===== src/rtl/hazard_pipeline_tracker_pkg.sv =====
`default_nettype none
// ============================================================================
// Module      : hazard_pkg
// Description : Shared types and constants for the hazard pipeline tracker.
//               Holds the per-stage shadow record and the stall watchdog
//               state encoding.
// Revision    : 1.0 - initial release
// ============================================================================
package hazard_pkg;

   localparam int          REG_W    = 5;
   localparam logic [4:0]  REG_ZERO = 5'd0;

   // Stall watchdog states
   typedef enum logic [1:0] {
      WD_RUN   = 2'd0,
      WD_STALL = 2'd1,
      WD_ERROR = 2'd2
   } wd_state_t;

   // Shadow record carried by each of the EX/MEM/WB stages
   typedef struct packed {
      logic [REG_W-1:0] rd;
      logic             rf_en;
      logic             load;
   } stage_info_t;

   // Record representing an empty slot (NOP)
   localparam stage_info_t STAGE_NOP = '{rd: REG_ZERO, rf_en: 1'b0, load: 1'b0};

endpackage : hazard_pkg
`default_nettype wire


===== src/rtl/hazard_pipeline_tracker_if.sv =====
`default_nettype none
// ============================================================================
// Module      : hazard_pipeline_tracker_if
// Description : Bundle of ID-stage decode fields, bubble/flush requests and
//               the per-stage outputs consumed by the hazard unit.
//               Optional macro HAZARD_STALL_STATS_EN adds stall_cycles.
// Revision    : 1.0 - initial release
// ============================================================================
interface hazard_pipeline_tracker_if
   import hazard_pkg::*;
#(
`ifdef HAZARD_STALL_STATS_EN
   parameter int STALL_CNT_W = 16
`endif
);

   // ID-stage side (driven by the decoder / hazard unit)
   logic [REG_W-1:0] ID_rd;
   logic             ID_rf_enable;
   logic             ID_load_instr;
   logic             CU_S;
   logic             ID_flush;

   // Stage shadow outputs (driven by the tracker)
   logic [REG_W-1:0] EX_RD;
   logic [REG_W-1:0] MEM_RD;
   logic [REG_W-1:0] WB_RD;
   logic             EX_Register_File_Enable;
   logic             MEM_Register_File_Enable;
   logic             WB_Register_File_Enable;
   logic             EX_load_instr;
   logic             MEM_load_instr;
   logic             hazard_error;
`ifdef HAZARD_STALL_STATS_EN
   logic [STALL_CNT_W-1:0] stall_cycles;
`endif

`ifdef HAZARD_STALL_STATS_EN
   modport master (
      output ID_rd, ID_rf_enable, ID_load_instr, CU_S, ID_flush,
      input  EX_RD, MEM_RD, WB_RD,
      input  EX_Register_File_Enable, MEM_Register_File_Enable, WB_Register_File_Enable,
      input  EX_load_instr, MEM_load_instr, hazard_error, stall_cycles
   );
   modport slave (
      input  ID_rd, ID_rf_enable, ID_load_instr, CU_S, ID_flush,
      output EX_RD, MEM_RD, WB_RD,
      output EX_Register_File_Enable, MEM_Register_File_Enable, WB_Register_File_Enable,
      output EX_load_instr, MEM_load_instr, hazard_error, stall_cycles
   );
`else
   modport master (
      output ID_rd, ID_rf_enable, ID_load_instr, CU_S, ID_flush,
      input  EX_RD, MEM_RD, WB_RD,
      input  EX_Register_File_Enable, MEM_Register_File_Enable, WB_Register_File_Enable,
      input  EX_load_instr, MEM_load_instr, hazard_error
   );
   modport slave (
      input  ID_rd, ID_rf_enable, ID_load_instr, CU_S, ID_flush,
      output EX_RD, MEM_RD, WB_RD,
      output EX_Register_File_Enable, MEM_Register_File_Enable, WB_Register_File_Enable,
      output EX_load_instr, MEM_load_instr, hazard_error
   );
`endif

endinterface : hazard_pipeline_tracker_if
`default_nettype wire


===== src/rtl/hazard_pipeline_tracker_stage_reg.sv =====
`default_nettype none
// ============================================================================
// Module      : hazard_stage_reg
// Description : One pipeline shadow stage. Captures the upstream record each
//               cycle, or an empty record when a bubble is requested.
// Revision    : 1.0 - initial release
// ============================================================================
module hazard_stage_reg
   import hazard_pkg::*;
(
   input  wire logic  clk,
   input  wire logic  rst_n,
   input  wire logic  i_bubble,
   input  stage_info_t i_d,
   output stage_info_t o_q
);

   stage_info_t r_q;

   // Stage register: always advances, bubble replaces the incoming record
   always_ff @(posedge clk or negedge rst_n) begin
      if (!rst_n) begin
         r_q <= STAGE_NOP;
      end else if (i_bubble) begin
         r_q <= STAGE_NOP;
      end else begin
         r_q <= i_d;
      end
   end

   assign o_q = r_q;

endmodule : hazard_stage_reg
`default_nettype wire


===== src/rtl/hazard_pipeline_tracker.sv =====
`default_nettype none
// ============================================================================
// Module      : hazard_pipeline_tracker
// Description : Shifts ID-stage destination/write-enable/load information
//               through EX, MEM and WB shadow stages for the hazard and
//               forwarding unit, and runs a watchdog that raises a sticky
//               error when CU_S stays high longer than MAX_STALL_CYCLES.
//               Optional macro HAZARD_STALL_STATS_EN adds a saturating
//               count of CU_S-high cycles on stall_cycles.
// Revision    : 1.0 - initial release
// ============================================================================
module hazard_pipeline_tracker
   import hazard_pkg::*;
#(
   parameter int MAX_STALL_CYCLES = 4
`ifdef HAZARD_STALL_STATS_EN
   , parameter int STALL_CNT_W = 16
`endif
)(
   input wire logic                 clk,
   input wire logic                 rst_n,
   hazard_pipeline_tracker_if.slave bus
);

   // A run of CU_S cycles becomes an error once its length reaches this
   // value; nine bits so that MAX_STALL_CYCLES = 255 still fits.
   localparam logic [8:0] c_STALL_LIMIT = 9'(MAX_STALL_CYCLES + 1);

   // ------------------------------------------------------------------
   // ID decode into a stage record with r0 masking
   // ------------------------------------------------------------------
   logic        w_bubble;
   logic        w_rd_nonzero;
   stage_info_t w_id_info;
   stage_info_t w_ex;
   stage_info_t w_mem;
   stage_info_t w_wb;
   logic        w_unused_wb_load;

   assign w_bubble     = bus.CU_S | bus.ID_flush;
   assign w_rd_nonzero = (bus.ID_rd != REG_ZERO);

   // Writes to r0 are never real, so they must not look like producers
   assign w_id_info.rd    = w_rd_nonzero ? bus.ID_rd : REG_ZERO;
   assign w_id_info.rf_en = bus.ID_rf_enable & w_rd_nonzero;
   assign w_id_info.load  = bus.ID_load_instr & bus.ID_rf_enable & w_rd_nonzero;

   hazard_stage_reg u_ex_stage (
      .clk      (clk),
      .rst_n    (rst_n),
      .i_bubble (w_bubble),
      .i_d      (w_id_info),
      .o_q      (w_ex)
   );

   hazard_stage_reg u_mem_stage (
      .clk      (clk),
      .rst_n    (rst_n),
      .i_bubble (1'b0),
      .i_d      (w_ex),
      .o_q      (w_mem)
   );

   hazard_stage_reg u_wb_stage (
      .clk      (clk),
      .rst_n    (rst_n),
      .i_bubble (1'b0),
      .i_d      (w_mem),
      .o_q      (w_wb)
   );

   // The hazard unit has no use for the WB load flag
   assign w_unused_wb_load = w_wb.load;

   assign bus.EX_RD                    = w_ex.rd;
   assign bus.MEM_RD                   = w_mem.rd;
   assign bus.WB_RD                    = w_wb.rd;
   assign bus.EX_Register_File_Enable  = w_ex.rf_en;
   assign bus.MEM_Register_File_Enable = w_mem.rf_en;
   assign bus.WB_Register_File_Enable  = w_wb.rf_en;
   assign bus.EX_load_instr            = w_ex.load;
   assign bus.MEM_load_instr           = w_mem.load;

   // ------------------------------------------------------------------
   // Stall watchdog
   // ------------------------------------------------------------------
   wd_state_t   r_wd_state;
   wd_state_t   w_wd_state_nxt;
   logic [7:0]  r_stall_run;
   logic [7:0]  w_stall_run_nxt;
   logic [8:0]  w_stall_run_inc;

   assign w_stall_run_inc = {1'b0, r_stall_run} + 9'd1;

   // Watchdog state and consecutive-stall counter registers
   always_ff @(posedge clk or negedge rst_n) begin
      if (!rst_n) begin
         r_wd_state  <= WD_RUN;
         r_stall_run <= 8'd0;
      end else begin
         r_wd_state  <= w_wd_state_nxt;
         r_stall_run <= w_stall_run_nxt;
      end
   end

   // Watchdog next-state: count consecutive CU_S cycles, trap on overrun
   always_comb begin
      w_wd_state_nxt  = r_wd_state;
      w_stall_run_nxt = r_stall_run;
      case (r_wd_state)
         WD_RUN: begin
            if (bus.CU_S) begin
               w_wd_state_nxt  = WD_STALL;
               w_stall_run_nxt = 8'd1;
            end
         end
         WD_STALL: begin
            if (!bus.CU_S) begin
               w_wd_state_nxt  = WD_RUN;
               w_stall_run_nxt = 8'd0;
            end else begin
               w_stall_run_nxt = w_stall_run_inc[7:0];
               if (w_stall_run_inc == c_STALL_LIMIT) begin
                  w_wd_state_nxt = WD_ERROR;
               end
            end
         end
         WD_ERROR: begin
            w_wd_state_nxt = WD_ERROR;
         end
         default: begin
            w_wd_state_nxt  = WD_RUN;
            w_stall_run_nxt = 8'd0;
         end
      endcase
   end

   assign bus.hazard_error = (r_wd_state == WD_ERROR);

`ifdef HAZARD_STALL_STATS_EN
   // ------------------------------------------------------------------
   // Saturating total of CU_S-high cycles since reset
   // ------------------------------------------------------------------
   logic [STALL_CNT_W-1:0] r_stall_cycles;

   // Count every stalled cycle, holding at all-ones
   always_ff @(posedge clk or negedge rst_n) begin
      if (!rst_n) begin
         r_stall_cycles <= '0;
      end else if (bus.CU_S && (r_stall_cycles != {STALL_CNT_W{1'b1}})) begin
         r_stall_cycles <= r_stall_cycles + 1'b1;
      end
   end

   assign bus.stall_cycles = r_stall_cycles;
`endif

endmodule : hazard_pipeline_tracker
`default_nettype wire


===== src/flat_wrapper.sv =====
// flat-port wrapper written by rule: the top's interface ports become plain ports
module hazard_pipeline_tracker_flat import hazard_pkg::*;
#(
   parameter int MAX_STALL_CYCLES = 4

)
  (clk, rst_n, bus_ID_rd, bus_ID_rf_enable, bus_ID_load_instr, bus_CU_S, bus_ID_flush, bus_EX_RD, bus_MEM_RD, bus_WB_RD, bus_EX_Register_File_Enable, bus_MEM_Register_File_Enable, bus_WB_Register_File_Enable, bus_EX_load_instr, bus_MEM_load_instr, bus_hazard_error);
  hazard_pipeline_tracker_if bus_i ();
  input wire logic clk;
  input wire logic rst_n;
  input wire logic [$bits(bus_i.ID_rd)-1:0] bus_ID_rd;
  input wire logic [$bits(bus_i.ID_rf_enable)-1:0] bus_ID_rf_enable;
  input wire logic [$bits(bus_i.ID_load_instr)-1:0] bus_ID_load_instr;
  input wire logic [$bits(bus_i.CU_S)-1:0] bus_CU_S;
  input wire logic [$bits(bus_i.ID_flush)-1:0] bus_ID_flush;
  output wire logic [$bits(bus_i.EX_RD)-1:0] bus_EX_RD;
  output wire logic [$bits(bus_i.MEM_RD)-1:0] bus_MEM_RD;
  output wire logic [$bits(bus_i.WB_RD)-1:0] bus_WB_RD;
  output wire logic [$bits(bus_i.EX_Register_File_Enable)-1:0] bus_EX_Register_File_Enable;
  output wire logic [$bits(bus_i.MEM_Register_File_Enable)-1:0] bus_MEM_Register_File_Enable;
  output wire logic [$bits(bus_i.WB_Register_File_Enable)-1:0] bus_WB_Register_File_Enable;
  output wire logic [$bits(bus_i.EX_load_instr)-1:0] bus_EX_load_instr;
  output wire logic [$bits(bus_i.MEM_load_instr)-1:0] bus_MEM_load_instr;
  output wire logic [$bits(bus_i.hazard_error)-1:0] bus_hazard_error;
  assign bus_i.ID_rd = bus_ID_rd;
  assign bus_i.ID_rf_enable = bus_ID_rf_enable;
  assign bus_i.ID_load_instr = bus_ID_load_instr;
  assign bus_i.CU_S = bus_CU_S;
  assign bus_i.ID_flush = bus_ID_flush;
  assign bus_EX_RD = bus_i.EX_RD;
  assign bus_MEM_RD = bus_i.MEM_RD;
  assign bus_WB_RD = bus_i.WB_RD;
  assign bus_EX_Register_File_Enable = bus_i.EX_Register_File_Enable;
  assign bus_MEM_Register_File_Enable = bus_i.MEM_Register_File_Enable;
  assign bus_WB_Register_File_Enable = bus_i.WB_Register_File_Enable;
  assign bus_EX_load_instr = bus_i.EX_load_instr;
  assign bus_MEM_load_instr = bus_i.MEM_load_instr;
  assign bus_hazard_error = bus_i.hazard_error;
  hazard_pipeline_tracker #(.MAX_STALL_CYCLES(MAX_STALL_CYCLES)) u_core (.clk(clk), .rst_n(rst_n), .bus(bus_i));
endmodule

===== config.mk =====
export PLATFORM = ihp-sg13g2
export DESIGN_NAME = hazard_pipeline_tracker_flat
export DESIGN_NICKNAME = d
export VERILOG_FILES = /design/src/rtl/hazard_pipeline_tracker_pkg.sv /design/src/rtl/hazard_pipeline_tracker_if.sv /design/src/rtl/hazard_pipeline_tracker_stage_reg.sv /design/src/rtl/hazard_pipeline_tracker.sv /design/src/flat_wrapper.sv
export SDC_FILE = /design/constraint.sdc
export NUM_CORES = 1
export LEC_CHECK = 0
export ABC_AREA = 1
export BUFFER_PORTS_ARGS = -buffer_cell sg13g2_buf_2
export CAP_MARGIN = 0
export CORE_MARGIN = 30
export CORE_UTILIZATION = 30
export DETAILED_ROUTE_END_ITERATION = 10
export MAX_ROUTING_LAYER = Metal4
export PLACE_DENSITY = 0.48
export SYNTH_ARGS = -nofsm -noshare
export SYNTH_HDL_FRONTEND = slang
export SYNTH_HIERARCHICAL = 1
export SYNTH_SLANG_ARGS = --single-unit
export TNS_END_PERCENT = 5

===== constraint.sdc =====
create_clock -name clk -period 1.3 [get_ports clk]
set_input_delay 0.065 -clock clk [delete_from_list [all_inputs] [get_ports clk]]
set_output_delay 0.065 -clock clk [all_outputs]
set_load 0.005 [all_outputs]

===== ihp-sg13g2_excerpts/config.mk =====
# Some lines of ihp-sg13g2/config.mk
# A value set with ?= is a default, which the design's own settings replace.
export DONT_USE_CELLS += \
sg13g2_lgcp_1 \
sg13g2_sighold \
sg13g2_slgcp_1 \
sg13g2_dfrbp_2
export IO_PLACER_V ?= Metal2
export IO_PLACER_H ?= Metal3
export MIN_ROUTING_LAYER    ?= Metal2
export MAX_ROUTING_LAYER    ?= Metal5

===== ihp-sg13g2_excerpts/tech.lef =====
# Some lines of ihp-sg13g2/lef/sg13g2_tech.lef
LAYER Metal1
  TYPE ROUTING ;
  DIRECTION HORIZONTAL ;
  PITCH 0.42 ;
  WIDTH 0.16 ;
END Metal1
LAYER Metal2
  TYPE ROUTING ;
  DIRECTION VERTICAL ;
  PITCH 0.48 ;
  WIDTH 0.20 ;
END Metal2
LAYER Metal3
  TYPE ROUTING ;
  DIRECTION HORIZONTAL ;
  PITCH 0.42 ;
  WIDTH 0.20 ;
END Metal3
LAYER Metal4
  TYPE ROUTING ;
  DIRECTION VERTICAL ;
  PITCH 0.48 ;
  WIDTH 0.20 ;
END Metal4
LAYER Metal5
  TYPE ROUTING ;
  DIRECTION HORIZONTAL ;
  PITCH 0.42 ;
  WIDTH 0.20 ;
END Metal5
# Some lines of ihp-sg13g2/lef/sg13g2_stdcell.lef
SITE CoreSite
  CLASS CORE ;
  SIZE 0.48 BY 3.78 ;
END CoreSite

===== ihp-sg13g2_excerpts/setRC.tcl =====
# Some lines of ihp-sg13g2/setRC.tcl
# kohm/um and pF/um, for estimates until the routed wires are extracted.
set_layer_rc -layer Metal2 -resistance 2.53519E-03 -capacitance 1.69121E-04
set_layer_rc -layer Metal3 -resistance 1.54329E-03 -capacitance 1.82832E-04
set_layer_rc -layer Metal4 -resistance 6.31424E-04 -capacitance 1.66454E-04
set_layer_rc -layer Metal5 -resistance 6.84051E-04 -capacitance 8.57431E-05
set_wire_rc -signal -resistance 2.07259E-03 -capacitance 1.73072E-04
set_wire_rc -clock -resistance 2.48603E-03 -capacitance 1.44812E-04

===== ihp-sg13g2_excerpts/cells.lib =====
/* Excerpt of the cell library that the flow read, with its values unchanged. Cells: for some kinds
   of gate, the type with the most instances after synthesis of run 1. Some cells of the worst setup
   path after layout of run 1 are included. Delay tables are given for some arcs of that path.
   Everything else is left out. */
/* ihp-sg13g2/lib/sg13g2_stdcell_typ_1p20V_25C.lib */
library (sg13g2_stdcell_typ_1p20V_25C) {
  delay_model : table_lookup;
  capacitive_load_unit (1,pf);
  leakage_power_unit : "1pW";
  time_unit : "1ns";
  voltage_unit : "1V";
  nom_temperature : 25;
  nom_voltage : 1.2;
  operating_conditions (sg13g2_stdcell_typ_1p20V_25C) {
    process : 1;
    temperature : 25;
    voltage : 1.2;
  }
  lu_table_template (TIMING_DELAY_7x7ds1) {
    variable_1 : input_net_transition;
    variable_2 : total_output_net_capacitance;
  }
  cell (sg13g2_dfrbpq_1) {
    area : 48.9888;
    cell_leakage_power : 510.516;
    pin (Q) {
      direction : "output";
      function : "IQ";
    }
    pin (CLK) {
      direction : "input";
      capacitance : 0.00276968;
    }
    pin (D) {
      direction : "input";
      capacitance : 0.00141962;
    }
    pin (RESET_B) {
      direction : "input";
      capacitance : 0.00508666;
    }
    ff (IQ,IQN) {
      clear : "RESET_B'";
      clocked_on : "CLK";
      next_state : "D";
    }
  }
  cell (sg13g2_inv_1) {
    area : 5.4432;
    cell_leakage_power : 63.0032;
    pin (Y) {
      direction : "output";
      function : "!(A)";
    }
    pin (A) {
      direction : "input";
      capacitance : 0.00286745;
    }
  }
  cell (sg13g2_nand2_1) {
    area : 7.2576;
    cell_leakage_power : 81.2456;
    pin (Y) {
      direction : "output";
      function : "!(A*B)";
    }
    pin (A) {
      direction : "input";
      capacitance : 0.00288593;
    }
    pin (B) {
      direction : "input";
      capacitance : 0.00297812;
    }
  }
  cell (sg13g2_nand3_1) {
    area : 9.072;
    pin (Y) {
      direction : "output";
      function : "!(A*B*C)";
      timing () {
        related_pin : "B";
        timing_sense : negative_unate;
        timing_type : combinational;
        cell_fall (TIMING_DELAY_7x7ds1) {
          index_1 ("0.0186, 0.0966, 0.174, 0.3294, 0.6408, 1.263, 2.5074");
          index_2 ("0.001, 0.0234, 0.039, 0.0648, 0.108, 0.18, 0.3");
          values ( \
            "0.0533148, 0.188643, 0.281644, 0.435409, 0.692412, 1.12095, 1.83511", \
            "0.0793009, 0.223065, 0.316535, 0.470481, 0.727995, 1.15692, 1.87092", \
            "0.0964369, 0.254611, 0.349713, 0.504202, 0.761771, 1.19054, 1.9057", \
            "0.119542, 0.308527, 0.411013, 0.569884, 0.82877, 1.25777, 1.97299", \
            "0.151558, 0.395689, 0.514605, 0.689952, 0.960926, 1.39386, 2.10871", \
            "0.19783, 0.52577, 0.675432, 0.886294, 1.19177, 1.65365, 2.38264", \
            "0.268195, 0.709684, 0.911292, 1.18024, 1.55747, 2.09096, 2.88425" \
          );
        }
      }
    }
    pin (A) {
      direction : "input";
      capacitance : 0.00287977;
    }
    pin (B) {
      direction : "input";
      capacitance : 0.00300949;
    }
    pin (C) {
      direction : "input";
      capacitance : 0.00297917;
    }
  }
  cell (sg13g2_nor2_2) {
    area : 10.8864;
    cell_leakage_power : 165.861;
    pin (Y) {
      direction : "output";
      function : "!(A+B)";
    }
    pin (A) {
      direction : "input";
      capacitance : 0.00580332;
    }
    pin (B) {
      direction : "input";
      capacitance : 0.00560432;
    }
  }
  cell (sg13g2_nor3_2) {
    area : 16.3296;
    pin (Y) {
      direction : "output";
      function : "!(A+B+C)";
      timing () {
        related_pin : "C";
        timing_sense : negative_unate;
        timing_type : combinational;
        cell_rise (TIMING_DELAY_7x7ds1) {
          index_1 ("0.0186, 0.0966, 0.174, 0.3294, 0.6408, 1.263, 2.5074");
          index_2 ("0.001, 0.0468, 0.078, 0.1296, 0.216, 0.36, 0.6");
          values ( \
            "0.0462979, 0.253526, 0.390759, 0.617562, 0.997037, 1.62928, 2.68308", \
            "0.0695274, 0.282839, 0.420789, 0.648393, 1.02916, 1.66096, 2.71514", \
            "0.0837911, 0.313448, 0.451341, 0.678827, 1.05892, 1.69223, 2.74592", \
            "0.103388, 0.372808, 0.514885, 0.74282, 1.1224, 1.75539, 2.80949", \
            "0.131708, 0.469908, 0.631673, 0.872589, 1.25616, 1.88833, 2.94145", \
            "0.171893, 0.606864, 0.806901, 1.08925, 1.50625, 2.1514, 3.20189", \
            "0.229713, 0.794729, 1.05377, 1.40776, 1.91268, 2.63493, 3.73142" \
          );
        }
      }
    }
    pin (A) {
      direction : "input";
      capacitance : 0.00575969;
    }
    pin (B) {
      direction : "input";
      capacitance : 0.0057518;
    }
    pin (C) {
      direction : "input";
      capacitance : 0.00557185;
    }
  }
  cell (sg13g2_o21ai_1) {
    area : 9.072;
    cell_leakage_power : 126.64;
    pin (Y) {
      direction : "output";
      function : "!((A1+A2)*B1)";
    }
    pin (A1) {
      direction : "input";
      capacitance : 0.00337155;
    }
    pin (A2) {
      direction : "input";
      capacitance : 0.0033406;
    }
    pin (B1) {
      direction : "input";
      capacitance : 0.00320963;
    }
  }
}

# Word level (Yosys, flattened, before mapping)
# Cells that the tools add are included.
# word_totals
mem_bits_rw	0
latch_bits	0
n_memories	0
wordCells	34
romBits	0
regBits	30
# classes
n_bitwise	5
shift	0
n_div	0
add_sub_neg	1
n_eq_ne	5
reduce_logical	4
mul	0
muxes	9
order_cmp	0
# op_table
operator	count
case mux 8 bit (3 select lines)	1
two-way mux 8 bit	2
adder 8 x 1 -> 9 bit (second input constant)	1
equality test 9 x 3 -> 1 bit (second input constant)	1
two-way mux 7 bit	1
two-way mux 2 bit	3
case mux 2 bit (3 select lines)	1
two-way mux 5 bit	1
nonzero test 5 bit	1
AND reduction 2 bit	2
AND 1 bit	3
inequality test 3 x 2 -> 1 bit (second input constant)	1
equality test 2 x 1 -> 1 bit (second input constant)	1
equality test 2 bit (second input constant)	1
zero test 2 bit	1
inequality test 2 bit (second input constant)	1
NOT 1 bit	1
bitwise OR 1 bit	1

# Longest topological paths before layout
# Gate-level depths: netlist of run 1.
# depth
word_depth	5
mapped_depth	10
mapped_depth_nobuf	10

# Cells and area by module
# Netlist of run 1, hierarchy kept.
# modules_own_cells
mod	instances	seq_area_each_um2	cells_each	area_per_inst_um2
hazard_stage_reg	3	342.9	21	457.2
hazard_pipeline_tracker	1	489.9	80	1052.3

# Least setup slack after synthesis of run 1
# No wires, ideal clock.
# synth_path
path_kind	flip-flop to flip-flop
start	reg u_core.r_stall_run[0]
end	reg u_core.r_wd_state[0]
slack_ps	322
path_stages_with_launch	9
setup_ps	127
arrival_time_ps	851
path_cell_list	dfrbpq_1 nand2_2 nor3_2 nand4_1 nand2_1 nand3_1 nand2_2 nand2_2 o21ai_1
# synth_between
elab_chain_len	4
# synth_lines
item	line	source
start: declaration	hazard_pipeline_tracker.sv:89	logic [7:0] r_stall_run;
start signal: assignment	hazard_pipeline_tracker.sv:102	r_stall_run <= w_stall_run_nxt;
adder 8 x 1 -> 9 bit	hazard_pipeline_tracker.sv:93	assign w_stall_run_inc = {1'b0, r_stall_run} + 9'd1;
equality test 9 x 3 -> 1 bit	hazard_pipeline_tracker.sv:123	if (w_stall_run_inc == c_STALL_LIMIT) begin
inequality test 3 x 2 -> 1 bit (no source line)	--	
AND reduction 2 bit (no source line)	--	
end signal: assignment	hazard_pipeline_tracker.sv:101	r_wd_state <= w_wd_state_nxt;
end: declaration	hazard_pipeline_tracker.sv:87	wd_state_t r_wd_state;
# Every way passes these cells.
# A chain may end at the register's enable or synchronous reset.

# Final worst setup path of run 1
# Same ends and word-level chain as after synthesis.

# Use of the excerpt's cells after synthesis of run 1
# synth_cells_by_type
cell	count	total_area_um2
inv_1	39	212.3
dfrbpq_1	31	1518.7
nor2_2	23	250.4
nand2_1	14	101.6
o21ai_1	9	81.6
nand3_1	6	54.4
nor3_2	1	16.3
types not in the excerpt (11)	20	188.7
all cells	143	2424.0

# Slew, load and delay along the final worst setup path of run 1
# Loads are pin plus wire capacitance. Wire resistance can move a delay away from a plain table lookup.
# layout_launch
path_kind	flip-flop to flip-flop
launch_clock_arrival_ns	0.2158
# layout_path_arcs
cell	pins	edges	input_wire_delay_ns	input_transition_ns	load_pF	arc_delay_ns	out_arrival_ns
dfrbpq_1	CLK->Q	rise->rise	0.0000	0.0359	0.0197	0.2192	0.4351
nand2_2	B->Y	rise->fall	0.0001	0.0875	0.0172	0.0937	0.5289
nor3_2	C->Y	fall->rise	0.0002	0.0678	0.0146	0.1236	0.6527
nand4_1	A->Y	rise->fall	0.0001	0.1272	0.0113	0.1787	0.8315
nand2_1	A->Y	fall->rise	0.0001	0.1636	0.0083	0.0874	0.9190
nand3_1	B->Y	rise->fall	0.0001	0.0678	0.0100	0.1262	1.0454
nand2_2	B->Y	fall->rise	0.0001	0.1124	0.0107	0.0702	1.1157
nand2_2	A->Y	rise->fall	0.0001	0.0506	0.0042	0.0440	1.1598
o21ai_1	B1->Y	fall->rise	0.0000	0.0339	0.0036	0.0405	1.2003
# layout_path_end
arrival_time_ns	1.2003
t_required_ns	1.3876
slack_ns	0.1872

==> flow_summary.json, run 1 <==
{
  "io_buffers": 31,
  "hold_viol_final": 0,
  "drv_fanout": 0,
  "reg2reg_from": "u_core/r_stall_run[0]",
  "crit_path_start_kind": "register",
  "critical_path_required_ns": 1.39,
  "layout_commonest_cell": "inv_1",
  "period_share_pct": 85.6,
  "syn_area_sq_um": 2360,
  "combPwrFrac_pct": 12.1,
  "cts_made_buffers": 9,
  "grt_max_degree": 9,
  "dieWidth_microns": 149,
  "drc": 0,
  "setup_ws_ns": 0.187,
  "hold_class": "in -> reg",
  "dieArea_sq_um": 22100,
  "final_layout_size_suffix_gt1_share_pct": 34.0,
  "worstRegToRegCells": 8,
  "start_util_pct": 30.7,
  "sw_frac_of_total_pct": 19.3,
  "dpl_cell_area_sq_um": 2760,
  "area_growth_pct": 24.3,
  "vias": 965,
  "clock.fmax_ghz": 0.899,
  "relSlewSlack_pct": 88.7,
  "tns_ns": 0,
  "outcome": "complete, no violations",
  "power.share.clock_pct": 21.9,
  "cap_violations": 0,
  "max_slew.worst_pin.slew_ns": 0.283,
  "antenna_left": 0,
  "numClockSinks": 30,
  "postCtsSetupBuffers": 0,
  "dr.pass1.iters": 4,
  "internal_power_w": 0.00171,
  "fin_crit_ns": 1.11,
  "cts_root_buf": "buf_4",
  "grt_setup_unrepaired": "false",
  "netlist_instances": 140,
  "min_path_cells": 3,
  "grt_pass1_wl_microns": 6360,
  "setup_viol": 0,
  "totalWireLength_microns": 3970,
  "cts.repair.resized": 0,
  "cts.hold.buffers_added": 1,
  "totalPowerFinal_w": 0.00212,
  "power_density_nw_per_um2": 723,
  "worstPathArrival_ns": 1.20,
  "vias_per_cell": 4.83,
  "path_class": "reg -> reg",
  "p_sw_w": 0.000408,
  "yosys_warnings": 7,
  "route.detailed.wl_per_inst_microns": 19.8,
  "endpoint_kind": "register",
  "ir_drop_mv": 6.40,
  "track_usage_pct": 3.79,
  "nets": 211,
  "hold_end": "u_core/u_ex_stage/o_q[4]",
  "diodes": 0,
  "final_area_sq_um": 2930,
  "grt_pass1_vias": 1041,
  "p_leak_nw": 308,
  "slew_violations": 0,
  "nWellTaps": 0,
  "cp_max_fo": 4,
  "skew_ns": 0.00304,
  "detailedRoute.firstIterationViolations": 41,
  "min_from": "bus_ID_rd[2]",
  "antenna_found_initial": 0,
  "core_area_sq_um": 7680,
  "r2r-end": "u_core/r_wd_state[0]",
  "rows": 23,
  "cts_tree": "built",
  "h-tree-depth": 3,
  "place_congestion": 0.623,
  "dp_worst_setup_slack_ns": 0.205,
  "io_pins": 32,
  "clock_path_buffers": 2,
  "power_frac_seq_pct": 65.9,
  "clock_latency_ns": 0.22,
  "clk_pin_slew_worst_paths_ns": 0.04,
  "final_cell_mix": "40 x inv_1, 32 x buf_2, 30 x dfrbpq_1, 22 x nor2_2, 14 x nand2_1",
  "die_y_microns": 149,
  "gr-total-overflow": 0,
  "hpwl_microns": 3150,
  "syn_area_per_cell_sq_um": 16.8,
  "rrSetupSlack_ns": 0.19
}
flip-flops by register name, indices dropped and copies added (netlist names):
signal	flops
u_core/u_mem_stage/o_q	7
u_core/r_wd_state	2
u_core/r_stall_run	8
u_core/u_wb_stage/o_q	6
u_core/u_ex_stage/o_q	7
worst max path at each step:
stage               cells after the start                  start  slack, ns                   end
floorplan                               8  u_core/r_stall_run[0]       0.32  u_core/r_wd_state[0]
global placement                        8  u_core/r_stall_run[0]       0.24  u_core/r_wd_state[0]
detailed placement                      8  u_core/r_stall_run[0]       0.21  u_core/r_wd_state[0]
CTS                                     8  u_core/r_stall_run[0]       0.19  u_core/r_wd_state[0]
global route                            8  u_core/r_stall_run[0]       0.03  u_core/r_wd_state[0]
finish                                  8  u_core/r_stall_run[0]       0.19  u_core/r_wd_state[0]
metrics by stage:
step,hold WS (ns),util [%],std cells
4_1_cts,0.000593,38.0,199
2_1_floorplan,0.152,-,152
3_5_place_dp,0.229,35.9,187
6_report,0.00725,38.2,200
3_3_place_gp,0.228,35.9,187
5_1_grt,0.00308,38.2,200
power groups by stage:
stage | clock (W) | combinational (W) | sequential (W)
2_1_floorplan | 0 | 0.000172 | 0.00140
3_3_place_gp | 0 | 0.000254 | 0.00141
3_5_place_dp | 0 | 0.000258 | 0.00141
4_1_cts | 0.000488 | 0.000259 | 0.00140
5_1_grt | 0.000528 | 0.000296 | 0.00140
6_report | 0.000465 | 0.000257 | 0.00140
worst max-delay path, cell delays in order, from the launching register on:
cell and delay, ns:
dfrbpq_1 0.22, nand2_2 0.09, nor3_2 0.12, nand4_1 0.18, nand2_1 0.09, nand3_1 0.13, nand2_2 0.07, nand2_2 0.04
o21ai_1 0.04
per-layer routing:
layer | up-vias | track usage, % | routed length (microns)
Metal5 | - | - | 0
Metal1 | 548 | - | -
Metal2 | 415 | 6.58 | 2150
Metal3 | 2 | 4.55 | 1820
Metal4 | 0 | 0 | 3
area by class of cell:
type / instances / area, sq um
Multi-Input combinational cell: 71 / 675
Sequential cell: 30 / 1470
Timing Repair Buffer: 37 / 345
Clock inverter: 2 / 10.9
Clock buffer: 9 / 131
Fill cell: 491 / 4750
Tie cell: 13 / 94.3
Inverter: 38 / 207
(Power assumes the default switching activity.)
==> run 2: changes to the inputs <==
Settings changed: PLACE_DENSITY 0.48 to 0.5.
Clock period 1.3 ns to 1 ns, I/O delays scaled along.
==> run 2 against run 1 <==
  * The run now ends with setup timing unresolved
  * Fmax up 8.2%
  * Clock power up 30%
  * Global-route usage up 0.17 points
  * Critical endpoint unchanged
  * Highest routed layer unchanged
==> flow_summary.json, run 2 (synthesized netlist as in run 1, its figures left out) <==
{
  "skew_ns": 0.00337,
  "die_y_microns": 149,
  "reg2reg_from": "u_core/r_stall_run[0]",
  "vias": 986,
  "hold_viol_final": 0,
  "setup_ws_ns": -0.0286,
  "dp_worst_setup_slack_ns": -0.0521,
  "internal_power_w": 0.00228,
  "power_frac_seq_pct": 63.5,
  "multi_input_comb_area_sq_um": 682,
  "setup_viol": 2,
  "nWellTaps": 0,
  "final_cell_mix": "39 x inv_1, 31 x buf_2, 27 x dfrbpq_1, 23 x nor2_2, 18 x buf_1",
  "largest_reg_flops": 8,
  "core_area_sq_um": 7680,
  "power_density_nw_per_um2": 918,
  "antenna_found_initial": 0,
  "hold_class": "in -> reg",
  "dieWidth_microns": 149,
  "totalPowerFinal_w": 0.00284,
  "detailedRoute.firstIterationViolations": 44,
  "crit_path_start_kind": "register",
  "io_pins": 32,
  "path_class": "reg -> reg",
  "grt_max_degree": 9,
  "diodes": 0,
  "drc": 0,
  "endpoint_kind": "register",
  "start_util_pct": 30.7,
  "dieArea_sq_um": 22100,
  "worstSetupStartpoint": "u_core/r_stall_run[0]",
  "drv_fanout": 0,
  "layout_commonest_cell": "inv_1",
  "regMostFlops": "u_core/r_stall_run",
  "nFillCells": 492,
  "h-tree-depth": 3,
  "grt_pass1_wl_microns": 6690,
  "gr-total-overflow": 0,
  "cts_made_buffers": 9,
  "p_leak_nw": 298,
  "grt_pass1_vias": 1038,
  "io_buffers": 31,
  "area_growth_pct": 31.2,
  "sw_frac_of_total_pct": 19.6,
  "outcome": "complete, but fails checks",
  "cp_max_fo": 2,
  "crit_top_cell": "nor2_2",
  "clock_latency_ns": 0.21,
  "cp_num_buf_inv": 1,
  "place_congestion": 0.631,
  "critPathTopFamily": "simple AND/OR/NAND/NOR gates",
  "tns_ns": -0.0308,
  "numClockSinks": 30,
  "period_share_pct": 103,
  "cts_tree": "built",
  "crit_path_top_delay_cell": "dfrbpq_2",
  "totalWireLength_microns": 4330,
  "combPwrFrac_pct": 15.2,
  "power.share.clock_pct": 21.3,
  "dr.pass1.iters": 4,
  "cp_slowest_stage_delay_ns": 0.19,
  "nets": 228,
  "fin_crit_ns": 1.03,
  "rows": 23,
  "vias_per_cell": 4.54,
  "p_sw_w": 0.000558,
  "cts_root_buf": "buf_4",
  "clock.fmax_ghz": 0.972,
  "clock_path_buffers": 2,
  "final_util_pct": 40.3,
  "hpwl_microns": 3360,
  "fin_cells": 217,
  "route.detailed.wl_per_inst_microns": 19.9,
  "min_from": "bus_ID_load_instr",
  "violations": "setup timing",
  "max_slew.worst_pin.slew_ns": 0.287,
  "regArea_sq_um": 1480,
  "worstPathArrival_ns": 1.11,
  "antenna_left": 0,
  "grt_setup_unrepaired": "true",
  "worstPathCellList": "buf_1, nor2_2, nand4_1, a22oi_1, nand2_1, nor2_2, nand2_2, o21ai_1",
  "ir_drop_mv": 5.54,
  "clk_pin_slew_worst_paths_ns": 0.04,
  "dp_cells": 197,
  "relSlewSlack_pct": 88.5,
  "cap_violations": 0,
  "final_layout_size_suffix_gt1_share_pct": 33.6,
  "critical_path_required_ns": 1.08,
  "track_usage_pct": 3.95,
  "slew_violations": 0
}
run 2: changes by cell type in the layout (fill, tap and decap cells not counted), sizes merged:
cell	change
dlygate4sd3	+3
buf	+14
run 2: metrics by stage:
stage	instance area (sq um)	hold slack [ns]
4_1_cts	3080	0.0482
6_report	3100	0.0563
3_5_place_dp	2830	0.213
5_1_grt	3100	0.0346
3_3_place_gp	2830	0.208
2_1_floorplan	2450	0.137
run 2: per-layer routing:
layer,vias to the layer above,part of all wire (%),wire length [microns],global-route usage (%)
Metal5,-,0,0,-
Metal4,0,0.60,26,0
Metal3,6,41,1780,4.55
Metal2,397,58,2520,7.14
Metal1,583,-,-,-
run 2: final cells by class:
class / count / area share (%)
multi-input combinational: 71 / 22.0
inverter: 38 / 6.74
clock inverter: 2 / 0.352
timing repair buffer: 54 / 15.9
clock buffer: 9 / 4.22
tie: 13 / 3.05
sequential: 30 / 47.7
run 2: worst reg2reg max path: cells and delay by family, from the launching register on:
kind                   cells  stage delay [ns]
AO/OA/AOI/OAI              2             0.19
buffers and inverters      1             0.09
flip-flops                 1             0.19
AND/OR/NAND/NOR            5             0.44
run 2: path summary, 6_finish.rpt:
check / endpoint / slack (ns) / cells after the start
setup reg to reg: u_core/r_wd_state[0] / -0.03 / 8
max in group asynchronous: u_core/u_wb_stage/o_q[3] / 0.65 / 2
hold reg to reg: u_core/u_mem_stage/o_q[0] / 0.27 / 2
setup / recovery: u_core/r_wd_state[0] / -0.03 / 8
min in group asynchronous: u_core/u_mem_stage/o_q[5] / 0.07 / 1
hold / removal: u_core/u_ex_stage/o_q[0] / 0.06 / 4
run 2: what timing repair did:
| item | CTS | global route |
|---|---|---|
| pin swaps | 7 | 3 |
| setup endpoints to repair | 2 | 4 |
| setup buffers | 4 | 0 |
| endpoints found under the hold margin | 5 | 0 |
| gates resized for setup | 2 | 4 |
| hold buffers | 5 | 0 |
run 2: power groups by stage:
stage | sequential, W | clock (W) | combinational (W)
after floorplan | 0.00182 | 0 | 0.000224
after global placement | 0.00182 | 0 | 0.000372
after detailed placement | 0.00182 | 0 | 0.000379
after CTS | 0.00180 | 0.000631 | 0.000421
after global routing | 0.00181 | 0.000677 | 0.000482
final | 0.00180 | 0.000604 | 0.000432
==> run 3: changes to the inputs <==
Settings changed: ABC_AREA 1 to unset, PLACE_DENSITY 0.5 to 0.48.
Clock period 1 ns to 1.02 ns, I/O delays scaled along.
==> run 3 against run 2 <==
  * The run now ends clean
  * Critical path depth decreased by 4
  * First-iteration DRC count decreased by 9.1%
  * Clock power decreased by 1%
  * Sequential share of layout area increased by 5.1 points
  * Register-to-register slack improved by 0.14 ns
  * Count of clock-buffer cells in the layout unchanged
  * Flip-flop and latch count unchanged
  * Sequential power decreased by 8%
  * Utilization decreased by 0.47 points
  * Critical path type unchanged
  * Largest cell class unchanged
  * Largest power group unchanged
==> flow_summary.json, run 3 <==
{
  "skew_ns": 0.00413,
  "ir_drop_mv": 3.54,
  "tns_ns": 0,
  "totalWireLength_microns": 3900,
  "fin_cells": 165,
  "gr-total-overflow": 0,
  "grt_setup_unrepaired": "false",
  "antenna_found_initial": 0,
  "place_congestion": 0.638,
  "cts_made_buffers": 9,
  "path_class": "reg -> reg",
  "power_density_nw_per_um2": 854,
  "track_usage_pct": 3.78,
  "period_share_pct": 89.3,
  "hpwl_microns": 3040,
  "r2r-end": "u_core/r_stall_run[7]",
  "cap_violations": 0,
  "layout_commonest_cell": "buf_2",
  "grt_max_degree": 9,
  "diodes": 0,
  "final_cell_mix": "31 x buf_2, 30 x dfrbpq_1, 23 x nor2b_1, 13 x tielo, 10 x o21ai_1",
  "io_pins": 32,
  "core_area_sq_um": 6990,
  "worstRegToRegCells": 4,
  "vias": 824,
  "rows": 22,
  "netlist_instances": 99,
  "hold_viol_final": 0,
  "syn_area_sq_um": 2140,
  "crit_path_start_kind": "register",
  "hold_class": "in -> reg",
  "nFillCells": 451,
  "rrSetupSlack_ns": 0.11,
  "nWellTaps": 0,
  "endpoint_kind": "register",
  "clock_path_buffers": 2,
  "clock_latency_ns": 0.22,
  "regMostFlops": "u_core/r_stall_run",
  "cts_root_buf": "buf_4",
  "max_slew.worst_pin.slew_ns": 0.279,
  "h-tree-depth": 3,
  "io_buffers": 31,
  "drv_fanout": 0,
  "relSlewSlack_pct": 88.9,
  "dieArea_sq_um": 20900,
  "dpl_cell_area_sq_um": 2560,
  "min_path_cells": 3,
  "die_y_microns": 144,
  "cts.repair.resized": 0,
  "clk_pin_slew_worst_paths_ns": 0.04,
  "final_layout_size_suffix_gt1_share_pct": 24.8,
  "antenna_left": 0,
  "final_util_pct": 39.8,
  "final_area_sq_um": 2780,
  "clock.fmax_ghz": 1.10,
  "area_growth_pct": 30.0,
  "grt_pass1_wl_microns": 5950,
  "reg2reg_from": "u_core/r_stall_run[0]",
  "vias_per_cell": 4.99,
  "dieWidth_microns": 144,
  "worstPathArrival_ns": 0.99,
  "outcome": "complete, no violations",
  "dp_cells": 149,
  "drc": 0,
  "yosys_warnings": 7,
  "cts_tree": "built",
  "dr.pass1.iters": 4,
  "hold_end": "u_core/r_wd_state[0]",
  "numClockSinks": 30,
  "p_leak_nw": 274,
  "nets": 176,
  "largest_reg_flops": 8,
  "route.detailed.wl_per_inst_microns": 23.6,
  "min_from": "bus_CU_S",
  "grt_pass1_vias": 900,
  "critical_path_required_ns": 1.10,
  "setup_viol": 0,
  "fin_crit_ns": 0.911,
  "start_util_pct": 30.6,
  "cp_max_fo": 7,
  "detailedRoute.firstIterationViolations": 40,
  "syn_area_per_cell_sq_um": 21.6,
  "slew_violations": 0
}
run 3: layout make-up:
type,instances,area (sq um),area share [%]
multi-input combinational,67,657,23.6
timing repair buffer,44,421,15.1
tie,13,94.3,3.39
clock buffer,9,131,4.69
sequential,30,1470,52.8
clock inverter,2,10.9,0.391
run 3: worst max-delay path by stage:
stage                                from               endpoint  slack [ns]  cells past startpoint
floorplan           u_core/r_stall_run[0]  u_core/r_stall_run[7]        0.18                      4
global placement    u_core/r_stall_run[0]  u_core/r_stall_run[7]        0.13                      4
detailed placement  u_core/r_stall_run[0]  u_core/r_stall_run[7]        0.11                      4
CTS                 u_core/r_stall_run[0]  u_core/r_stall_run[7]        0.11                      4
global route        u_core/r_stall_run[0]  u_core/r_stall_run[7]        0.02                      4
finish              u_core/r_stall_run[0]  u_core/r_stall_run[7]        0.11                      4
run 3: per-stage QoR:
stage               hold WS [ns]  power (W)  setup slack [ns]
floorplan                  0.141    0.00172             0.177
detailed placement         0.217    0.00179             0.113
CTS                       0.0349    0.00240             0.114
finish                    0.0459    0.00238             0.109
global route              0.0314    0.00246            0.0243
global placement           0.212    0.00178             0.134
run 3: repair_timing:
item                                   CTS  global route
setup buffers                            0             0
endpoints found under the hold margin    5             0
hold buffers                             5             0
run 3: worst max-delay path, cell delays in order (launching register included):
cell	delay (ns)
dfrbpq_1	0.24
and3_2	0.20
nand4_1	0.13
xor2_1	0.12
o21ai_1	0.08
run 3: per-layer routing:
layer	vias up	track usage, %	wire [microns]
Metal1	472	-	-
Metal2	348	6.82	2130
Metal3	4	4.37	1770
Metal4	0	0	8
Metal5	-	-	0
run 3: power breakdown:
part | internal [W] | total (W) | switching [W]
Clock | 0.000327 | 0.000597 | 0.000269
Sequential | 0.00163 | 0.00165 | 0.0000177
Combinational | 0.0000687 | 0.000127 | 0.0000585
